## src/rtl/fp_unified_alu.sv

```systemverilog
// fp_unified_alu: four-stage pipelined floating-point ADD / SUB / MUL / PASS unit.
//
// Number format: sign, biased exponent (bias 2^(EXP_W-1)-1) and a left-aligned fraction,
// value = (-1)^s * 0.M * 2^(E-bias). Input fractions need not be normalised; results are
// normalised (MSB of y_man set) unless zero, underflowed or saturated. Truncation only.
//
// Pipeline: stage 1 exponent compare / multiply, stage 2 align, stage 3 add/subtract,
// stage 4 normalise and exponent adjust into the output registers. A single global
// stall (advance) freezes every stage while a result waits on out_ready.
//
// Ports
//   clk, rst_n                  clock, synchronous active-low reset
//   in_valid / in_ready         operand beat handshake
//   op                          00 ADD, 01 SUB (A-B), 10 MUL, 11 PASS (normalise A)
//   a_sgn/a_exp/a_man, b_*      operands
//   out_valid / out_ready       result handshake
//   y_sgn/y_exp/y_man           normalised result
//   y_zero, y_ovf, y_unf        zero result, exponent saturated high, flushed to zero
//
// MAN_W must be at least 2*MUL_W so the full product fits the fraction.
module fp_unified_alu #(
  parameter int unsigned EXP_W = 6,
  parameter int unsigned MAN_W = 22,
  parameter int unsigned MUL_W = 11
) (
  input  logic             clk,
  input  logic             rst_n,
  input  logic             in_valid,
  output logic             in_ready,
  input  logic [1:0]       op,
  input  logic             a_sgn,
  input  logic [EXP_W-1:0] a_exp,
  input  logic [MAN_W-1:0] a_man,
  input  logic             b_sgn,
  input  logic [EXP_W-1:0] b_exp,
  input  logic [MAN_W-1:0] b_man,
  output logic             out_valid,
  input  logic             out_ready,
  output logic             y_sgn,
  output logic [EXP_W-1:0] y_exp,
  output logic [MAN_W-1:0] y_man,
  output logic             y_zero,
  output logic             y_ovf,
  output logic             y_unf
);

  // Signed exponent intermediate, wide enough for a_exp + b_exp - bias and normalise shifts.
  localparam int unsigned ExpIW = EXP_W + 2;
  localparam int unsigned LzW   = $clog2(MAN_W + 1);
  localparam int unsigned ProdW = 2 * MUL_W;

  localparam logic signed [ExpIW-1:0] Bias   = ExpIW'((1 << (EXP_W - 1)) - 1);
  localparam logic signed [ExpIW-1:0] ExpMax = ExpIW'((1 << EXP_W) - 1);
  localparam logic signed [ExpIW-1:0] ExpOne = ExpIW'(1);

  localparam logic [1:0] OpAdd  = 2'b00;
  localparam logic [1:0] OpSub  = 2'b01;
  localparam logic [1:0] OpMul  = 2'b10;
  localparam logic [1:0] OpPass = 2'b11;

  // Leading-zero count; an all-zero input returns MAN_W.
  function automatic logic [LzW-1:0] lzc(input logic [MAN_W-1:0] v);
    logic [LzW-1:0] cnt;
    logic           found;
    cnt   = '0;
    found = 1'b0;
    for (int i = int'(MAN_W) - 1; i >= 0; i--) begin
      if (!found) begin
        if (v[i]) begin
          found = 1'b1;
        end else begin
          cnt = cnt + LzW'(1);
        end
      end
    end
    return cnt;
  endfunction

  logic advance;

  // ---------------------------------------------------------------------------------------
  // Stage 1: exponent compare / multiply
  // ---------------------------------------------------------------------------------------
  // Every op is mapped onto "x +/- (y >> shamt)" with exponent exp. MUL, PASS and ADD with a
  // zero operand become single-operand beats (y = 0) and only use the normaliser.
  logic signed [ExpIW-1:0] a_exp_s, b_exp_s, exp_ab, exp_ba;
  logic [ProdW-1:0]        prod;
  logic                    b_sgn_eff;

  logic                    s1_valid_q;
  logic                    s1_sub_d, s1_sub_q;
  logic                    s1_sgn_x_d, s1_sgn_x_q;
  logic                    s1_sgn_y_d, s1_sgn_y_q;
  logic signed [ExpIW-1:0] s1_exp_d, s1_exp_q;
  logic [ExpIW-1:0]        s1_shamt_d, s1_shamt_q;
  logic [MAN_W-1:0]        s1_man_x_d, s1_man_x_q;
  logic [MAN_W-1:0]        s1_man_y_d, s1_man_y_q;

  always_comb begin
    a_exp_s   = $signed({2'b00, a_exp});
    b_exp_s   = $signed({2'b00, b_exp});
    exp_ab    = a_exp_s - b_exp_s;
    exp_ba    = b_exp_s - a_exp_s;
    b_sgn_eff = b_sgn ^ (op == OpSub);
    prod      = a_man[MAN_W-1 -: MUL_W] * b_man[MAN_W-1 -: MUL_W];

    s1_sub_d   = 1'b0;
    s1_sgn_x_d = a_sgn;
    s1_sgn_y_d = b_sgn_eff;
    s1_exp_d   = a_exp_s;
    s1_shamt_d = '0;
    s1_man_x_d = a_man;
    s1_man_y_d = '0;

    case (op)
      OpAdd, OpSub: begin
        if (a_man == '0) begin
          // A zero fraction carries no exponent information: result is B alone.
          s1_sgn_x_d = b_sgn_eff;
          s1_exp_d   = b_exp_s;
          s1_man_x_d = b_man;
        end else if (b_man == '0) begin
          // A alone (defaults).
        end else if (!exp_ab[ExpIW-1]) begin
          s1_sub_d   = a_sgn ^ b_sgn_eff;
          s1_shamt_d = exp_ab;
          s1_man_y_d = b_man;
        end else begin
          s1_sub_d   = a_sgn ^ b_sgn_eff;
          s1_sgn_x_d = b_sgn_eff;
          s1_sgn_y_d = a_sgn;
          s1_exp_d   = b_exp_s;
          s1_shamt_d = exp_ba;
          s1_man_x_d = b_man;
          s1_man_y_d = a_man;
        end
      end
      OpMul: begin
        s1_sgn_x_d = a_sgn ^ b_sgn;
        s1_exp_d   = a_exp_s + b_exp_s - Bias;
        s1_man_x_d = MAN_W'(prod) << (MAN_W - ProdW);
      end
      OpPass: begin
        s1_man_x_d = a_man;
      end
      default: begin
      end
    endcase
  end

  // ---------------------------------------------------------------------------------------
  // Stage 2: align the smaller-exponent fraction
  // ---------------------------------------------------------------------------------------
  logic                    s2_valid_q;
  logic                    s2_sub_q;
  logic                    s2_sgn_x_q, s2_sgn_y_q;
  logic signed [ExpIW-1:0] s2_exp_q;
  logic [MAN_W-1:0]        s2_man_x_q;
  logic [MAN_W-1:0]        s2_man_y_d, s2_man_y_q;

  always_comb begin
    if (32'(s1_shamt_q) >= MAN_W) begin
      s2_man_y_d = '0;
    end else begin
      s2_man_y_d = s1_man_y_q >> s1_shamt_q;
    end
  end

  // ---------------------------------------------------------------------------------------
  // Stage 3: add / subtract with one carry bit
  // ---------------------------------------------------------------------------------------
  logic [MAN_W:0]          ext_x, ext_y, diff;
  logic                    s3_valid_q;
  logic                    s3_sgn_d, s3_sgn_q;
  logic signed [ExpIW-1:0] s3_exp_q;
  logic [MAN_W:0]          s3_man_d, s3_man_q;

  always_comb begin
    ext_x    = {1'b0, s2_man_x_q};
    ext_y    = {1'b0, s2_man_y_q};
    diff     = ext_x - ext_y;
    s3_sgn_d = s2_sgn_x_q;
    if (!s2_sub_q) begin
      s3_man_d = ext_x + ext_y;
    end else if (diff[MAN_W]) begin
      // y had the larger magnitude despite the smaller-or-equal exponent.
      s3_man_d = ext_y - ext_x;
      s3_sgn_d = s2_sgn_y_q;
    end else begin
      s3_man_d = diff;
    end
  end

  // ---------------------------------------------------------------------------------------
  // Stage 4: normalise, exponent adjust, saturate / flush
  // ---------------------------------------------------------------------------------------
  logic [LzW-1:0]          lz;
  logic [MAN_W-1:0]        norm_man;
  logic signed [ExpIW-1:0] norm_exp;
  logic                    y_sgn_d, y_zero_d, y_ovf_d, y_unf_d;
  logic [EXP_W-1:0]        y_exp_d;
  logic [MAN_W-1:0]        y_man_d;

  always_comb begin
    lz = lzc(s3_man_q[MAN_W-1:0]);
    if (s3_man_q[MAN_W]) begin
      // Carry out: shift right one with the carry becoming the MSB.
      norm_man = s3_man_q[MAN_W:1];
      norm_exp = s3_exp_q + ExpOne;
    end else begin
      norm_man = s3_man_q[MAN_W-1:0] << lz;
      norm_exp = s3_exp_q - $signed(ExpIW'(lz));
    end

    y_sgn_d  = s3_sgn_q;
    y_exp_d  = norm_exp[EXP_W-1:0];
    y_man_d  = norm_man;
    y_zero_d = 1'b0;
    y_ovf_d  = 1'b0;
    y_unf_d  = 1'b0;

    if (s3_man_q == '0) begin
      // Zero, including exact cancellation, is always +0.
      y_sgn_d  = 1'b0;
      y_exp_d  = '0;
      y_man_d  = '0;
      y_zero_d = 1'b1;
    end else if (norm_exp > ExpMax) begin
      y_exp_d = '1;
      y_man_d = '1;
      y_ovf_d = 1'b1;
    end else if (norm_exp[ExpIW-1]) begin
      y_sgn_d  = 1'b0;
      y_exp_d  = '0;
      y_man_d  = '0;
      y_zero_d = 1'b1;
      y_unf_d  = 1'b1;
    end
  end

  // ---------------------------------------------------------------------------------------
  // Handshake and state
  // ---------------------------------------------------------------------------------------
  assign advance  = ~out_valid | out_ready;
  assign in_ready = advance;

  // Only valid bits and outputs are reset; payload registers just follow advance.
  always_ff @(posedge clk) begin
    if (!rst_n) begin
      s1_valid_q <= 1'b0;
      s2_valid_q <= 1'b0;
      s3_valid_q <= 1'b0;
      out_valid  <= 1'b0;
      y_sgn      <= 1'b0;
      y_exp      <= '0;
      y_man      <= '0;
      y_zero     <= 1'b0;
      y_ovf      <= 1'b0;
      y_unf      <= 1'b0;
    end else if (advance) begin
      s1_valid_q <= in_valid;
      s1_sub_q   <= s1_sub_d;
      s1_sgn_x_q <= s1_sgn_x_d;
      s1_sgn_y_q <= s1_sgn_y_d;
      s1_exp_q   <= s1_exp_d;
      s1_shamt_q <= s1_shamt_d;
      s1_man_x_q <= s1_man_x_d;
      s1_man_y_q <= s1_man_y_d;

      s2_valid_q <= s1_valid_q;
      s2_sub_q   <= s1_sub_q;
      s2_sgn_x_q <= s1_sgn_x_q;
      s2_sgn_y_q <= s1_sgn_y_q;
      s2_exp_q   <= s1_exp_q;
      s2_man_x_q <= s1_man_x_q;
      s2_man_y_q <= s2_man_y_d;

      s3_valid_q <= s2_valid_q;
      s3_sgn_q   <= s3_sgn_d;
      s3_exp_q   <= s2_exp_q;
      s3_man_q   <= s3_man_d;

      out_valid  <= s3_valid_q;
      y_sgn      <= y_sgn_d;
      y_exp      <= y_exp_d;
      y_man      <= y_man_d;
      y_zero     <= y_zero_d;
      y_ovf      <= y_ovf_d;
      y_unf      <= y_unf_d;
    end
  end

endmodule
```

## config.mk

```make
export PLATFORM = asap7
export DESIGN_NAME = fp_unified_alu
export DESIGN_NICKNAME = d
export VERILOG_FILES = /design/src/rtl/fp_unified_alu.sv
export SDC_FILE = /design/constraint.sdc
export NUM_CORES = 1
export LEC_CHECK = 0
export BUFFER_PORTS_ARGS = -buffer_cell BUFx2_ASAP7_75t_R
export CAP_MARGIN = 25
export CORE_MARGIN = 1
export CORE_UTILIZATION = 63
export CORNER = WC
export DETAILED_ROUTE_END_ITERATION = 12
export PLACE_DENSITY = 0.93
export SETUP_SLACK_MARGIN = 5.0
export SLEW_MARGIN = 20
export SYNTH_ARGS = -nofsm -noshare
export SYNTH_HDL_FRONTEND = slang
export SYNTH_SLANG_ARGS = --single-unit
```

## constraint.sdc

```tcl
# times in ps, capacitances in fF
create_clock -name clk -period 1820 [get_ports clk]
set_clock_uncertainty 15 [all_clocks]
set_input_delay 91 -clock clk [delete_from_list [all_inputs] [get_ports clk]]
set_output_delay 91 -clock clk [all_outputs]
set_load 5 [all_outputs]
```

# After elaboration in Yosys (flattened, before gate mapping)
# Cells that the tools add are included.
# word_totals
regBits	186
input_bits	64
out_inout_bits	34
word_cells	203
# classes
addsub	30
mul	1
n_lt_le_gt_ge	2
eq_ne	3
n_shift	2
muxes	123
n_bitwise	7
n_reduce_logical	8
# op_table
op	n
$mux 5	42
$mux 22	8
$add 5x1->5 const B	21
$pmux 22 s3	1
$mux 1	60
$mux 23	2
$sub 22x22->23	2
$logic_not 22->1	2
$mux 6	6
$add 22x22->23	1
$logic_not 23->1	1
$mul 11x11->22	1
$shl 22x5->22	1
$shr 22x8->22	1
$pmux 8 s2	1
$sub 6x6->7	2
$add 8x2->8 const B	1
$ge 8x5->1 const B	1
$gt 8x7->1 const B	1
$mux 8	1
$sub 7x5->8 const B	1
$sub 8x6->8	1
$add 6x6->7	1
$mux 7	1
11 further kinds	16

# Logic depth before layout (Yosys ltp)
# Gate-level depths: netlist of the first run.
# depth
depth_word	69
mapped_depth	26
mapped_depth_nobuf	24

# Worst setup path before layout of the first run
# No wires, ideal clock.
# synth_timing
path_type	input to register
from	in a_man[11]
to	reg s1_man_x_q[21]
setup_ps	29.9
arrival_ps	1344.6
required_time_ps	1775.1
path_slack_ps	430.6
stages	24
n_path_buf	2
cell_sequence	BUFx2 > BUFx2 > AND2x2 > FAx1 > INVx1 > FAx1 > INVx1 > FAx1 > INVx1 > FAx1 > INVx1 > FAx1 > OA211x2 > AO21x1 > OA22x2 > OR5x1 > OA211x2 > OA221x2 > OA22x2 > MAJx2 > OA22x2 > OA21x2 > OR3x1 > AOI22x1
# synth_via
elab_chain_len	3
word_cells_on_any_way	4
classes_between	mul (1); mux (2); reduce/logical (1)
# synth_rtl
element	line	text
start, declared	33	input logic [MAN_W-1:0] a_man,
parallel branches: the longest is 2 deep, another holds $mul 11x11->22	--	
$pmux 22 s3 *	115	case (op)
end signal, assigned	267	s1_man_x_q <= s1_man_x_d;
end, declared	96	logic [MAN_W-1:0] s1_man_x_d, s1_man_x_q;
# Mark *: on every way between the ends.
# A chain may end at the register's enable or synchronous reset.

# Final worst setup path of the first run
# Ends and elaborated chain as after synthesis.

==> out/qor.tcl, run 1 <==
set qor(status) {completed}
set qor(timing_worst_setup_path_type) {in -> reg}
set qor(cp_data_required_time_ps) 1899
set qor(fin_crit_ps) 1385
set qor(synthesis.area_per_instance_um2) 0.115
set qor(fp-row-count) 77
set qor(tritoncts) {done}
set qor(synthTopCellsByCount) {INVx1, AND2x2, DFFHQNx1}
set qor(areaGrowthSynthToFinish_pct) 2.53
set qor(r2r-start) {s3_man_q[19]$_DFFE_PP_}
set qor(hpwl_um) 4790
set qor(total_clock_buffers_created_by_cts) 17
set qor(grt_start_max_net_pins) 105
set qor(cell_repeated_most_along_the_worst_path) {FAx1}
set qor(die_x_um) 22.9
set qor(clockBufferDepth) 2
set qor(finalSetupViolCount) 0
set qor(die_height_um) 22.9
set qor(worst_setup_path_end) {s1_man_x_q[21]$_DFFE_PP_}
set qor(timing.rr.end) {y_man[7]$_SDFFE_PN0P_}
set qor(synth_nets) 2541
set qor(crit_path_end_kind) {flip-flop}
set qor(power.combinational.fraction_pct) 69.3
set qor(cts.htree.levels) 4
set qor(cpPeakStageDelay_ps) 166
set qor(dr.first_iter.drc_count) 818
set qor(post-synth-top-area-fraction_pct) 19.6
set qor(setup-tns-final_ps) 0
set qor(synth-seq-cells) 185
set qor(dieArea_um2) 525
set qor(route.antenna.remaining_nets) 0
set qor(hold_path.class) {in -> reg}
set qor(cp-startpoint) {a_man[11]}
set qor(slowest_stage) {FAx1}
set qor(wire_per_inst_um) 2.47
set qor(pwr_density_cell_nw_per_um2) 2920
set qor(final-instance-count-excl-fill) 2520
set qor(clock-sinks) 185
set qor(intPower_uw) 482
set qor(cp.arrival_ps) 1464
set qor(vias) 21657
set qor(relative_contribution_of_the_clock_network_to_total_power_pct) 9.9
set qor(total_congestion_overflow_after_global_routing) 0
set qor(slew-limit-headroom_pct) 25.9
set qor(vias_per_cell) 8.59
set qor(cell_type_with_the_highest_aggregate_area_in_the_netlist) {DFFHQNx1}
set qor(largest_delay_contributor_family_on_the_critical_path) {adder cells}
set qor(floorplan.core_area_um2) 433
set qor(io_pins) 98
set qor(fin_crit_sh_pct) 76.1
set qor(post-synth-top-count-cell) {INVx1}
set qor(fill_cells) 1898
set qor(final-hold-violation-count) 0
set qor(first_pass_grt_wire_length_um) 9670
set qor(timing_worst_slew_pin_value_ps) 237
set qor(ys_async_sr_fraction_pct) 0
set qor(switching_share_pct) 41.2
set qor(synth_seq_area_share_pct) 19.6
set qor(synthesis.area_um2) 276
set qor(ys_top_cells_by_area) {DFFHQNx1, AND2x2, FAx1}
set qor(port_buffers) 97
set qor(nets) 2507
set qor(timing.critical_path.from_type) {primary input}
set qor(seqPwrFrac_pct) 20.8
set qor(total_switching_power_uw) 340
set qor(drt_drc_violations_left) 0
set qor(finalWeightedCongestion) 0.640
set qor(via_count_of_the_first_global_routing_pass) 19274
set qor(initial_utilization_pct) 63.6
set qor(syn_inst) 2387
set qor(maxCapViolations) 0
set qor(number_of_cells_upsized_or_downsized_after_cts) 0
set qor(dpl.cell_count) 2476
set qor(clkSlewWorstSetupHoldPaths_ps) 26
set qor(drive_above_1_share_pct) 41.4
set qor(fmax_ghz) 0.722
set qor(yosysWarningCount) 1
set qor(post_synth_num_cell_types) 48
set qor(cts-root-buf) {BUFx4}
set qor(critPathBufInv) 8
set qor(ff2ff_path_depth) 20
set qor(max-vdd-ir-drop_mv) 1.50
set qor(critical_path_fanout_max) 19
set qor(synth_flop_cell) {DFFHQNx1}
set qor(ff2ff_setup_slack_ps) 489
set qor(power_leakage_nw) 3160
set qor(post_cts_setup_repair_bufs) 0
set qor(insertedDiodeCount) 0
set qor(cp_num_cells) 26
set qor(grtUsageTotal_pct) 13.8
set qor(drv_slew) 0
set qor(grt_setup_unrepaired) {false}
set qor(drt_wl_total_um) 6220
set qor(drt_first_pass_iters) 5
set qor(insertion_delay_ps) 134
-- power by group through the flow --
stage	Clock, mW	Sequential (mW)	Combinational (mW)
after CTS	0.0814	0.171	0.561
final	0.0818	0.171	0.572
after global placement	0	0.173	0.550
after floorplan	0	0.163	0.517
after detailed placement	0	0.174	0.559
after global routing	0.0844	0.173	0.592
-- cell type report --
class / instances / area (um2) / area share (%)
clock buffer: 21 / 4.33 / 1.53
clock inverter: 11 / 1.79 / 0.635
tap: 154 / 4.49 / 1.59
inverter: 301 / 13.2 / 4.67
timing repair buffer: 128 / 10.1 / 3.56
multi-input combinational: 1720 / 195 / 68.9
sequential: 185 / 54.0 / 19.1
-- state kept, by name, indices dropped and copies added, names as in the netlist, 6 cells and up --
| signal | flops |
|---|---|
| s1_exp_q | 8 |
| s1_man_x_q | 22 |
| s1_man_y_q | 22 |
| s1_shamt_q | 7 |
| s2_exp_q | 8 |
| s2_man_x_q | 22 |
| s2_man_y_q | 22 |
| s3_exp_q | 8 |
| s3_man_q | 23 |
| y_exp | 6 |
| y_man | 22 |
-- cells in the final DEF, fill, tap and decap left out, types with 5 or more instances in the layout --
cell      instances
INVx1           300
AND2x2          256
DFFHQNx1        184
AO21x1          181
NAND2x1         162
OA21x2          161
BUFx2           122
AND3x1           93
FAx1             90
XNOR2x2          87
OA211x2          83
MAJx2            69
AO22x1           67
OR2x2            60
OR3x1            58
NOR2x1           52
AOI21x1          43
XOR2x2           41
OAI21x1          28
AO32x1           23
AO221x1          23
OR4x1            23
BUFx10           19
AND4x1           14
AO222x2          14
AOI22x1          11
OA22x2           10
AOI211x1          9
OAI22x1           8
OR5x1             7
OA222x2           7
OA31x2            6
AO211x2           6
AO31x2            6
AOI221x1          5
-- routing by layer --
layer	GRT usage [%]	wire, um	up-vias
M7	0	0	-
M6	0	2	0
M5	3.04	187	6
M4	3.51	912	230
M3	29.8	3250	1971
M2	30.6	1870	11599
M1	-	-	7851
-- worst min-delay path: stages --
cell	delay [ps]
BUFx2	33
AO21x1	35
OAI22x1	14
-- repair_timing --
item | in CTS | in global routing
endpoints found under the setup margin | 0 | 0
endpoints found under the hold margin | 2 | 0
hold buffers | 3 | 0
-- logic make-up after synthesis --
group	Yosys count	synth area share (%)
flip-flops	185	19.6
adder cells (fa/ha/maj)	159	9.95
buffers and inverters	482	9.76
AO/OA/AOI/OAI	695	29.2
XOR/XNOR	128	7.45
AND/OR/NAND/NOR	738	24.0
-- stage by stage --
stage / hold WS, ps / setup slack [ps] / util, % / power (mW) / instance area, um2
floorplan: 57.9 / 431 / - / 0.681 / 276
CTS: 3.62 / 491 / 64.9 / 0.813 / 281
detailed placement: 60.1 / 361 / 63.4 / 0.733 / 275
finish: 8.05 / 435 / 65.2 / 0.825 / 283
global placement: 59.6 / 397 / 63.4 / 0.723 / 275
global route: 1.35 / 397 / 65.2 / 0.849 / 283
-- worst min path at each step --
| stage | from | to | cells after the start |
|---|---|---|---|
| 2_1_floorplan | s1_exp_q[6]$_SDFFCE_PN0P_ | s1_exp_q[6]$_SDFFCE_PN0P_ | 1 |
| 3_3_place_gp | s1_exp_q[6]$_SDFFCE_PN0P_ | s1_exp_q[6]$_SDFFCE_PN0P_ | 1 |
| 5_1_grt | op[0] | s1_sgn_x_q$_DFFE_PP_ | 3 |
| 3_5_place_dp | s1_exp_q[6]$_SDFFCE_PN0P_ | s1_exp_q[6]$_SDFFCE_PN0P_ | 1 |
| 4_1_cts | op[0] | s1_sgn_x_q$_DFFE_PP_ | 3 |
| 6_report | op[0] | s1_sgn_x_q$_DFFE_PP_ | 3 |
Power figures use the tool's default switching activity.
==> inputs of run 2 (changes only) <==
--- a/config.mk
+++ b/config.mk
@@ -5,6 +5,7 @@
 export SDC_FILE = /design/constraint.sdc
 export NUM_CORES = 1
 export LEC_CHECK = 0
+export ABC_AREA = 1
 export BUFFER_PORTS_ARGS = -buffer_cell BUFx2_ASAP7_75t_R
 export CAP_MARGIN = 25
 export CORE_MARGIN = 1
==> constraint.sdc (replaced) <==
# times in ps, capacitances in fF
create_clock -name clk -period 1450 [get_ports clk]
set_clock_uncertainty 15 [all_clocks]
set_input_delay 72.5 -clock clk [delete_from_list [all_inputs] [get_ports clk]]
set_output_delay 72.5 -clock clk [all_outputs]
set_load 5 [all_outputs]
==> run 2 against run 1 <==
Compared with the run above:
- total power up 26%
- die area grew 0.63%
- worst setup slack worse by 210 ps
- clock-buffer cell count rose by 1
- core utilization up 0.66 points
- flip-flop and latch count unchanged
- critical path depth fell by 1
- non-clock buffer count up 23
- highest routed layer is now M7
==> out/qor.tcl, run 2 <==
set qor(insertedDiodeCount) 0 ;# unchanged
set qor(finalWeightedCongestion) 0.639 ;# -0.16%
set qor(dieArea_um2) 528 ;# +0.63%
set qor(grt_start_max_net_pins) 76 ;# -28%
set qor(cp.arrival_ps) 1332 ;# -133 ps
set qor(total_congestion_overflow_after_global_routing) 0 ;# unchanged
set qor(clockBufferDepth) 2 ;# unchanged
set qor(largest_register_ff_count) 23 ;# unchanged
set qor(via_count_of_the_first_global_routing_pass) 20357 ;# +5.6%
set qor(fp-row-count) 77 ;# unchanged
set qor(registers.top_by_ff_count) {s3_man_q}
set qor(die_height_um) 23.0 ;# +0.31%
set qor(clock-sinks) 185 ;# unchanged
set qor(final-hold-violation-count) 0 ;# unchanged
set qor(cts.htree.levels) 4 ;# unchanged
set qor(pwr_density_cell_nw_per_um2) 3620 ;# +24%
set qor(critical_path_fanout_max) 19 ;# unchanged
set qor(finalSetupViolCount) 0 ;# unchanged
set qor(drt_drc_violations_left) 0 ;# unchanged
set qor(initial_utilization_pct) 63.7 ;# +0.11 points
set qor(ys_top_cells_by_area) {DFFHQNx1, AO21x1, NAND2x1}
set qor(fin_crit_sh_pct) 84.2
set qor(synth_seq_area_share_pct) 19.4 ;# -0.14 points
set qor(cp_data_required_time_ps) 1560 ;# -339 ps
set qor(dpl.cell_count) 2681 ;# +8.3%
set qor(yosysWarningCount) 1 ;# unchanged
set qor(wire_per_inst_um) 2.19 ;# -11%
set qor(route.antenna.remaining_nets) 0 ;# unchanged
set qor(drv_slew) 0 ;# unchanged
set qor(hpwl_um) 4810 ;# +0.32%
set qor(timing_worst_slew_pin_value_ps) 245 ;# +7.34 ps
set qor(post-synth-top-area-fraction_pct) 19.4 ;# -0.14 points
set qor(tritoncts) {done}
set qor(io_pins) 98 ;# unchanged
set qor(ctsHoldBuffers) 26 ;# +23
set qor(final-instance-count-excl-fill) 2749 ;# +9.1%
set qor(nets) 2736 ;# +9.1%
set qor(post-synth-top-count-cell) {INVx1}
set qor(first_pass_grt_wire_length_um) 9650 ;# -0.22%
set qor(power_leakage_nw) 3050 ;# -3.5%
set qor(die_x_um) 23.0 ;# +0.31%
set qor(crit_path_end_kind) {flip-flop}
set qor(post_synth_num_cell_types) 41 ;# -15%
set qor(synthesis.area_um2) 277 ;# +0.70%
set qor(total_clock_buffers_created_by_cts) 17 ;# unchanged
set qor(synthTopCellsByCount) {INVx1, AO21x1, NAND2x1}
set qor(clkSlewWorstSetupHoldPaths_ps) 28 ;# about the same
set qor(port_buffers) 97 ;# unchanged
set qor(fill_cells) 1989 ;# +4.8%
set qor(timing.critical_path.from_type) {flip-flop}
set qor(layout.cells.most_common_list) {INVx1, AO21x1, NAND2x1}
set qor(wl_m4_um) 674 ;# -26%
set qor(drt_wl_total_um) 6030 ;# -3.1%
set qor(timing_worst_setup_path_type) {reg -> reg}
set qor(synth_nets) 2730 ;# +7.4%
set qor(synthesis.area_per_instance_um2) 0.108 ;# -6.7%
set qor(dr.first_iter.drc_count) 628 ;# -23%
set qor(maxCapViolations) 0 ;# unchanged
set qor(layout.area.seq_um2) 53.9 ;# about the same
set qor(syn_inst) 2576 ;# +7.9%
set qor(drive_above_1_share_pct) 25.3 ;# -16 points
set qor(max-vdd-ir-drop_mv) 2.71 ;# +80%
set qor(number_of_cells_upsized_or_downsized_after_cts) 0 ;# unchanged
set qor(cell_type_with_the_highest_aggregate_area_in_the_netlist) {DFFHQNx1}
set qor(multiInputGateArea_um2) 191 ;# -1.7%
set qor(floorplan.core_area_um2) 436 ;# +0.52%
set qor(grt_setup_unrepaired) {false}
set qor(vias_per_cell) 7.77 ;# -9.6%
set qor(insertion_delay_ps) 136 ;# +2 ps
set qor(routedLengthm2_um) 1770 ;# -5.4%
set qor(synth_flop_cell) {DFFHQNx1}
set qor(dr_wl_m3_um) 3350 ;# +3.1%
set qor(cts-root-buf) {BUFx4}
set qor(hold_path.class) {in -> reg}
set qor(fmax_ghz) 0.819
set qor(post_cts_setup_repair_bufs) 0 ;# unchanged
set qor(fin_crit_ps) 1221
set qor(grtUsageTotal_pct) 13.7 ;# -0.13 points
set qor(setup-tns-final_ps) 0 ;# unchanged
set qor(areaGrowthSynthToFinish_pct) 3.38
set qor(leading_cell_type_in_the_layout_fill_and_taps_excluded) {INVx1}
set qor(slew-limit-headroom_pct) 23.6 ;# -2.3 points
set qor(status) {completed}
set qor(ys_async_sr_fraction_pct) 0 ;# unchanged
set qor(drt_first_pass_iters) 7 ;# +2
set qor(synth-seq-cells) 185 ;# unchanged
set qor(vias) 21346 ;# -1.4%
-- run 2: changes by cell type after synthesis, sizes merged, moves of 54 or more --
cell / before / now
NOR2: 53 / 242
AO21: 181 / 282
NAND2: 163 / 266
INV: 301 / 446
AND3: 94 / 40
OA21: 161 / 88
XNOR2: 87 / 10
OAI21: 28 / 105
OA211: 83 / 21
AOI21: 43 / 100
-- run 2: final cells by class --
| class | count | area share, % |
|---|---|---|
| inverter | 446 | 6.88 |
| multi-input combinational | 1781 | 66.8 |
| tap | 154 | 1.57 |
| clock buffer | 22 | 1.49 |
| clock inverter | 10 | 0.488 |
| timing repair buffer | 151 | 4.02 |
| sequential | 185 | 18.8 |
-- run 2: cells by family after synthesis --
group / synth area share, %
compound gates: 29.1
flops: 19.4
buf+inv: 11.6
simple gates: 27.5
fa+ha+maj: 7.43
xor+xnor: 4.97
-- run 2: final timing paths --
path,from,end,slack [ps],depth (start not counted)
hold / removal,a_man[1],s1_man_x_q[1]$_DFFE_PP_,5,4
setup reg to reg,s3_man_q[14]$_DFFE_PP_,y_man[7]$_SDFFE_PN0P_,229,25
hold reg to reg,s2_exp_q[1]$_DFFE_PP_,s3_exp_q[1]$_DFFE_PP_,53,1
setup / recovery,s3_man_q[14]$_DFFE_PP_,y_man[7]$_SDFFE_PN0P_,229,25
-- run 2: critical path, stage by stage, from the launching register on --
cell      delay [ps]
DFFHQNx1         113
NAND2x1           55
NOR2x1            43
NAND3x2           48
NOR3x1            53
OAI21x1           28
NAND2x2           32
NOR2x2            75
INVx1             42
AO21x1            49
FAx1              37
INVx1             28
FAx1              38
INVx1             41
FAx1              64
NAND2x1           29
NOR2x1            22
NOR2x1            28
NOR2x1            19
INVx1             29
NAND2x1          106
INVx2             83
AO21x1            49
AO21x1            36
NAND2x1           23
AOI21x1           16
-- run 2: stage by stage --
stage / hold WS [ps] / cell area, um2 / power (mW) / utilization, % / setup WS [ps]
floorplan: 58.6 / 277 / 0.860 / - / 392
global placement: 60.8 / 278 / 0.916 / 63.9 / 293
detailed placement: 61.4 / 278 / 0.930 / 63.9 / 264
CTS: 0.294 / 286 / 1.03 / 65.6 / 247
global route: 1.21 / 287 / 1.07 / 65.8 / 193
finish: 5.25 / 287 / 1.04 / 65.8 / 229
-- run 2: where the power goes --
| part | internal, mW | leakage (nW) | switching (mW) |
|---|---|---|---|
| Clock | 0.0512 | 104 | 0.0467 |
| Combinational | 0.314 | 2400 | 0.418 |
| Sequential | 0.173 | 542 | 0.0318 |
| Total | 0.539 | 3050 | 0.496 |
-- run 2: routing by layer --
layer / up-vias / share of wire [%] / GRT usage, %
M1: 8099 / - / -
M2: 11475 / 29 / 27.4
M3: 1558 / 56 / 32.1
M4: 208 / 11 / 2.35
M5: 4 / 3.8 / 3.90
M6: 2 / 0 / 0
M7: - / 0.083 / 0.117
==> inputs of run 3 (changes only) <==
--- a/config.mk
+++ b/config.mk
@@ -9,10 +9,10 @@
 export BUFFER_PORTS_ARGS = -buffer_cell BUFx2_ASAP7_75t_R
 export CAP_MARGIN = 25
 export CORE_MARGIN = 1
-export CORE_UTILIZATION = 63
+export CORE_UTILIZATION = 57
 export CORNER = WC
 export DETAILED_ROUTE_END_ITERATION = 12
-export PLACE_DENSITY = 0.93
+export PLACE_DENSITY = 0.9
 export SETUP_SLACK_MARGIN = 5.0
 export SLEW_MARGIN = 20
 export SYNTH_ARGS = -nofsm -noshare
==> constraint.sdc (replaced) <==
# times in ps, capacitances in fF
create_clock -name clk -period 990 [get_ports clk]
set_clock_uncertainty 15 [all_clocks]
set_input_delay 49.5 -clock clk [delete_from_list [all_inputs] [get_ports clk]]
set_output_delay 49.5 -clock clk [all_outputs]
set_load 5 [all_outputs]
==> run 3 against run 2 <==
Compared with the run above:
- combinational power is 58% higher
- global-route usage is 0.92 points lower
- critical path depth is 2 higher
- critical path type unchanged
==> out/qor.tcl, run 3 (same netlist as run 2, synthesis figures left out) <==
set qor(cpPeakStageDelay_ps) 91 ;# -21 ps
set qor(cts.htree.levels) 4 ;# unchanged
set qor(total_clock_buffers_created_by_cts) 17 ;# unchanged
set qor(top_usage_layer) {M3}
set qor(slew-limit-headroom_pct) 21.0 ;# -2.5 points
set qor(port_buffers) 97 ;# unchanged
set qor(largest_register_ff_count) 23 ;# unchanged
set qor(layout.cells.most_common_list) {INVx1, AO21x1, BUFx2}
set qor(die_x_um) 24.1 ;# +4.7%
set qor(ff2ff_setup_slack_ps) 14 ;# -215 ps
set qor(critical_path_fanout_max) 8 ;# -11
set qor(total_switching_power_uw) 759 ;# +53%
set qor(drt_wl_total_um) 6170 ;# +2.4%
set qor(routedLengthm2_um) 1790 ;# +1.4%
set qor(switching_share_pct) 46.5 ;# -1.3 points
set qor(fmax_ghz) 1.02 ;# +25%
set qor(total_power_mw) 1.63 ;# +57%
set qor(dr.first_iter.drc_count) 475 ;# -24%
set qor(dr_wl_m3_um) 3450 ;# +3.0%
set qor(insertion_delay_ps) 119 ;# -16 ps
set qor(grt_setup_unrepaired) {true}
set qor(critPathBufInv) 4 ;# -1
set qor(drt_first_pass_iters) 4 ;# -3
set qor(timing.hold.worst_endpoint) {s1_exp_q[0]$_DFFE_PP_}
set qor(cp_num_cells) 27 ;# +8.0%
set qor(timing.rr.end) {y_man[9]$_SDFFE_PN0P_}
set qor(nets) 2878 ;# +5.2%
set qor(fp-row-count) 81 ;# +5.2%
set qor(clkSlewWorstSetupHoldPaths_ps) 21 ;# -6 ps
set qor(status) {completed}
set qor(power.combinational.fraction_pct) 71.0 ;# +0.3 points
set qor(seqPwrFrac_pct) 17.9 ;# -1.9 points
set qor(intPower_uw) 870 ;# +62%
set qor(first_pass_grt_wire_length_um) 9910 ;# +2.7%
set qor(drv_slew) 0 ;# unchanged
set qor(final-hold-violation-count) 0 ;# unchanged
set qor(initial_utilization_pct) 57.6 ;# -6.1 points
set qor(clockBufferDepth) 2 ;# unchanged
set qor(io_pins) 98 ;# unchanged
set qor(via_count_of_the_first_global_routing_pass) 21035 ;# +3.3%
set qor(route.antenna.remaining_nets) 0 ;# unchanged
set qor(maxCapViolations) 0 ;# unchanged
set qor(die_height_um) 24.1 ;# +4.7%
set qor(largest_delay_contributor_family_on_the_critical_path) {simple AND/OR/NAND/NOR gates}
set qor(clock-sinks) 185 ;# unchanged
set qor(slowest_stage) {DFFHQNx1}
set qor(grtUsageTotal_pct) 12.8 ;# -0.92 points
set qor(r2r-start) {s3_man_q[21]$_DFFE_PP_}
set qor(globalRoutem2Util_pct) 24.9 ;# -2.5 points
set qor(registers.top_by_ff_count) {s3_man_q}
set qor(vias) 22013 ;# +3.1%
set qor(cts-root-buf) {BUFx8}
set qor(areaGrowthSynthToFinish_pct) 8.27
set qor(cp_data_required_time_ps) 1076 ;# -484 ps
set qor(timing_worst_setup_path_type) {reg -> reg}
set qor(fin_crit_sh_pct) 98.6 ;# +14 points
set qor(vias_per_cell) 7.59 ;# -2.2%
set qor(grt_util_m3_pct) 30.1 ;# -2.0 points
set qor(floorplan.core_area_um2) 482 ;# +11%
set qor(fill_cells) 2068 ;# +4.0%
set qor(drt_drc_violations_left) 0 ;# unchanged
set qor(fin_crit_ps) 976 ;# -245 ps
set qor(timing.critical_path.from_type) {flip-flop}
set qor(leading_cell_type_in_the_layout_fill_and_taps_excluded) {INVx1}
set qor(total_congestion_overflow_after_global_routing) 0 ;# unchanged
set qor(hpwl_um) 4990 ;# +3.7%
set qor(hold_path.class) {in -> reg}
set qor(wl_m4_um) 655 ;# -2.8%
set qor(finalWeightedCongestion) 0.608 ;# -4.9%
set qor(use_m4_pct) 2.65 ;# +0.30 points
set qor(ff2ff_path_depth) 27 ;# +8.0%
set qor(finalSetupViolCount) 0 ;# unchanged
set qor(grt_start_max_net_pins) 75 ;# -1.3%
set qor(power_leakage_nw) 3280 ;# +7.5%
set qor(wire_per_inst_um) 2.13 ;# -2.9%
set qor(hold_path_startpoint) {b_exp[0]}
set qor(dieArea_um2) 579 ;# +9.6%
set qor(max-vdd-ir-drop_mv) 5.08 ;# +88%
set qor(cp.arrival_ps) 1063 ;# -269 ps
set qor(pwr_density_cell_nw_per_um2) 5430 ;# +50%
set qor(tritoncts) {done}
set qor(drive_above_1_share_pct) 29.4 ;# +4.1 points
set qor(timing_worst_slew_pin_value_ps) 253 ;# +8.05 ps
set qor(relative_contribution_of_the_clock_network_to_total_power_pct) 11.1 ;# +1.7 points
set qor(crit_path_end_kind) {flip-flop}
set qor(core_util_final_pct) 62.3 ;# -3.5 points
set qor(insertedDiodeCount) 0 ;# unchanged
set qor(min_delay_path_depth) 5 ;# +1
## run 3: worst max path at each step
stage,from,end,slack [ps]
after floorplan,s3_man_q[20]$_DFFE_PP_,y_man[16]$_SDFFE_PN0P_,-10
after CTS,s3_man_q[20]$_DFFE_PP_,y_man[9]$_SDFFE_PN0P_,12
after global placement,a_man[12],s1_man_x_q[18]$_DFFE_PP_,-48
after detailed placement,a_man[12],s1_man_x_q[18]$_DFFE_PP_,-63
final,s3_man_q[21]$_DFFE_PP_,y_man[9]$_SDFFE_PN0P_,14
after global routing,s3_man_q[20]$_DFFE_PP_,y_man[9]$_SDFFE_PN0P_,-21
## run 3: layout make-up
cell class                      count  area [um2]  share of cell area, %
Inverter                          446        19.8                   6.59
Tap cell                          162        4.72                   1.57
Clock buffer                       20        5.66                   1.88
Sequential cell                   185        53.9                   18.0
Timing Repair Buffer              293        22.3                   7.42
Clock inverter                     12        1.87                  0.621
Multi-Input combinational cell   1781         192                   64.0
## run 3: layer usage
| layer | share of wire (%) | vias to the layer above |
|---|---|---|
| M5 | 4.4 | 2 |
| M2 | 29 | 11853 |
| M4 | 11 | 217 |
| M6 | 0.016 | 0 |
| M1 | - | 8385 |
| M3 | 56 | 1556 |
| M7 | 0 | - |
## run 3: through the flow
step / hold WS (ps) / TNS, ps / instances / instance area, um2 / setup WS (ps)
final: 6.47 / 0 / 2899 / 300 / 13.6
after global routing: 5.67 / -175 / 2899 / 300 / -21.1
after CTS: 0.564 / 0 / 2886 / 299 / 12.1
after detailed placement: 61.5 / -776 / 2806 / 288 / -63.4
after global placement: 60.2 / -264 / 2804 / 288 / -48.0
after floorplan: 46.5 / -55.1 / 2576 / 279 / -9.72
## run 3: worst reg2reg max path, stage delays in order (launching register included)
cell	delay (ps)
DFFHQNx1	91
NAND2x2	45
NOR2x2	30
NAND3x2	41
NOR3x1	47
NAND3x1	38
NAND2x2	23
AND2x2	38
NAND2x2	20
NAND2x1	16
AO21x1	46
FAx1	39
INVx1	28
FAx1	36
INVx1	35
FAx1	53
NAND2x1	27
NOR2x1	22
NOR2x1	31
NOR2x1	26
INVx2	24
NAND2x2	32
BUFx6f	39
OAI21x1	23
AOI21x1	30
NAND2x1	23
NAND2x1	24
AOI21x1	17
## run 3: what timing repair did
item	4_1_cts	5_1_grt
pin swaps	6	19
endpoints found under the setup margin	19	28
gates resized for setup	2	6
setup buffers	5	11
hold buffers	43	0
hold endpoints to repair	42	0
## run 3: power by group through the flow
stage	Sequential, mW	Clock [mW]	Combinational [mW]
after floorplan	0.296	0	0.969
after global placement	0.296	0	1.11
after detailed placement	0.298	0	1.13
after CTS	0.293	0.180	1.14
after global routing	0.295	0.186	1.21
final	0.293	0.181	1.16
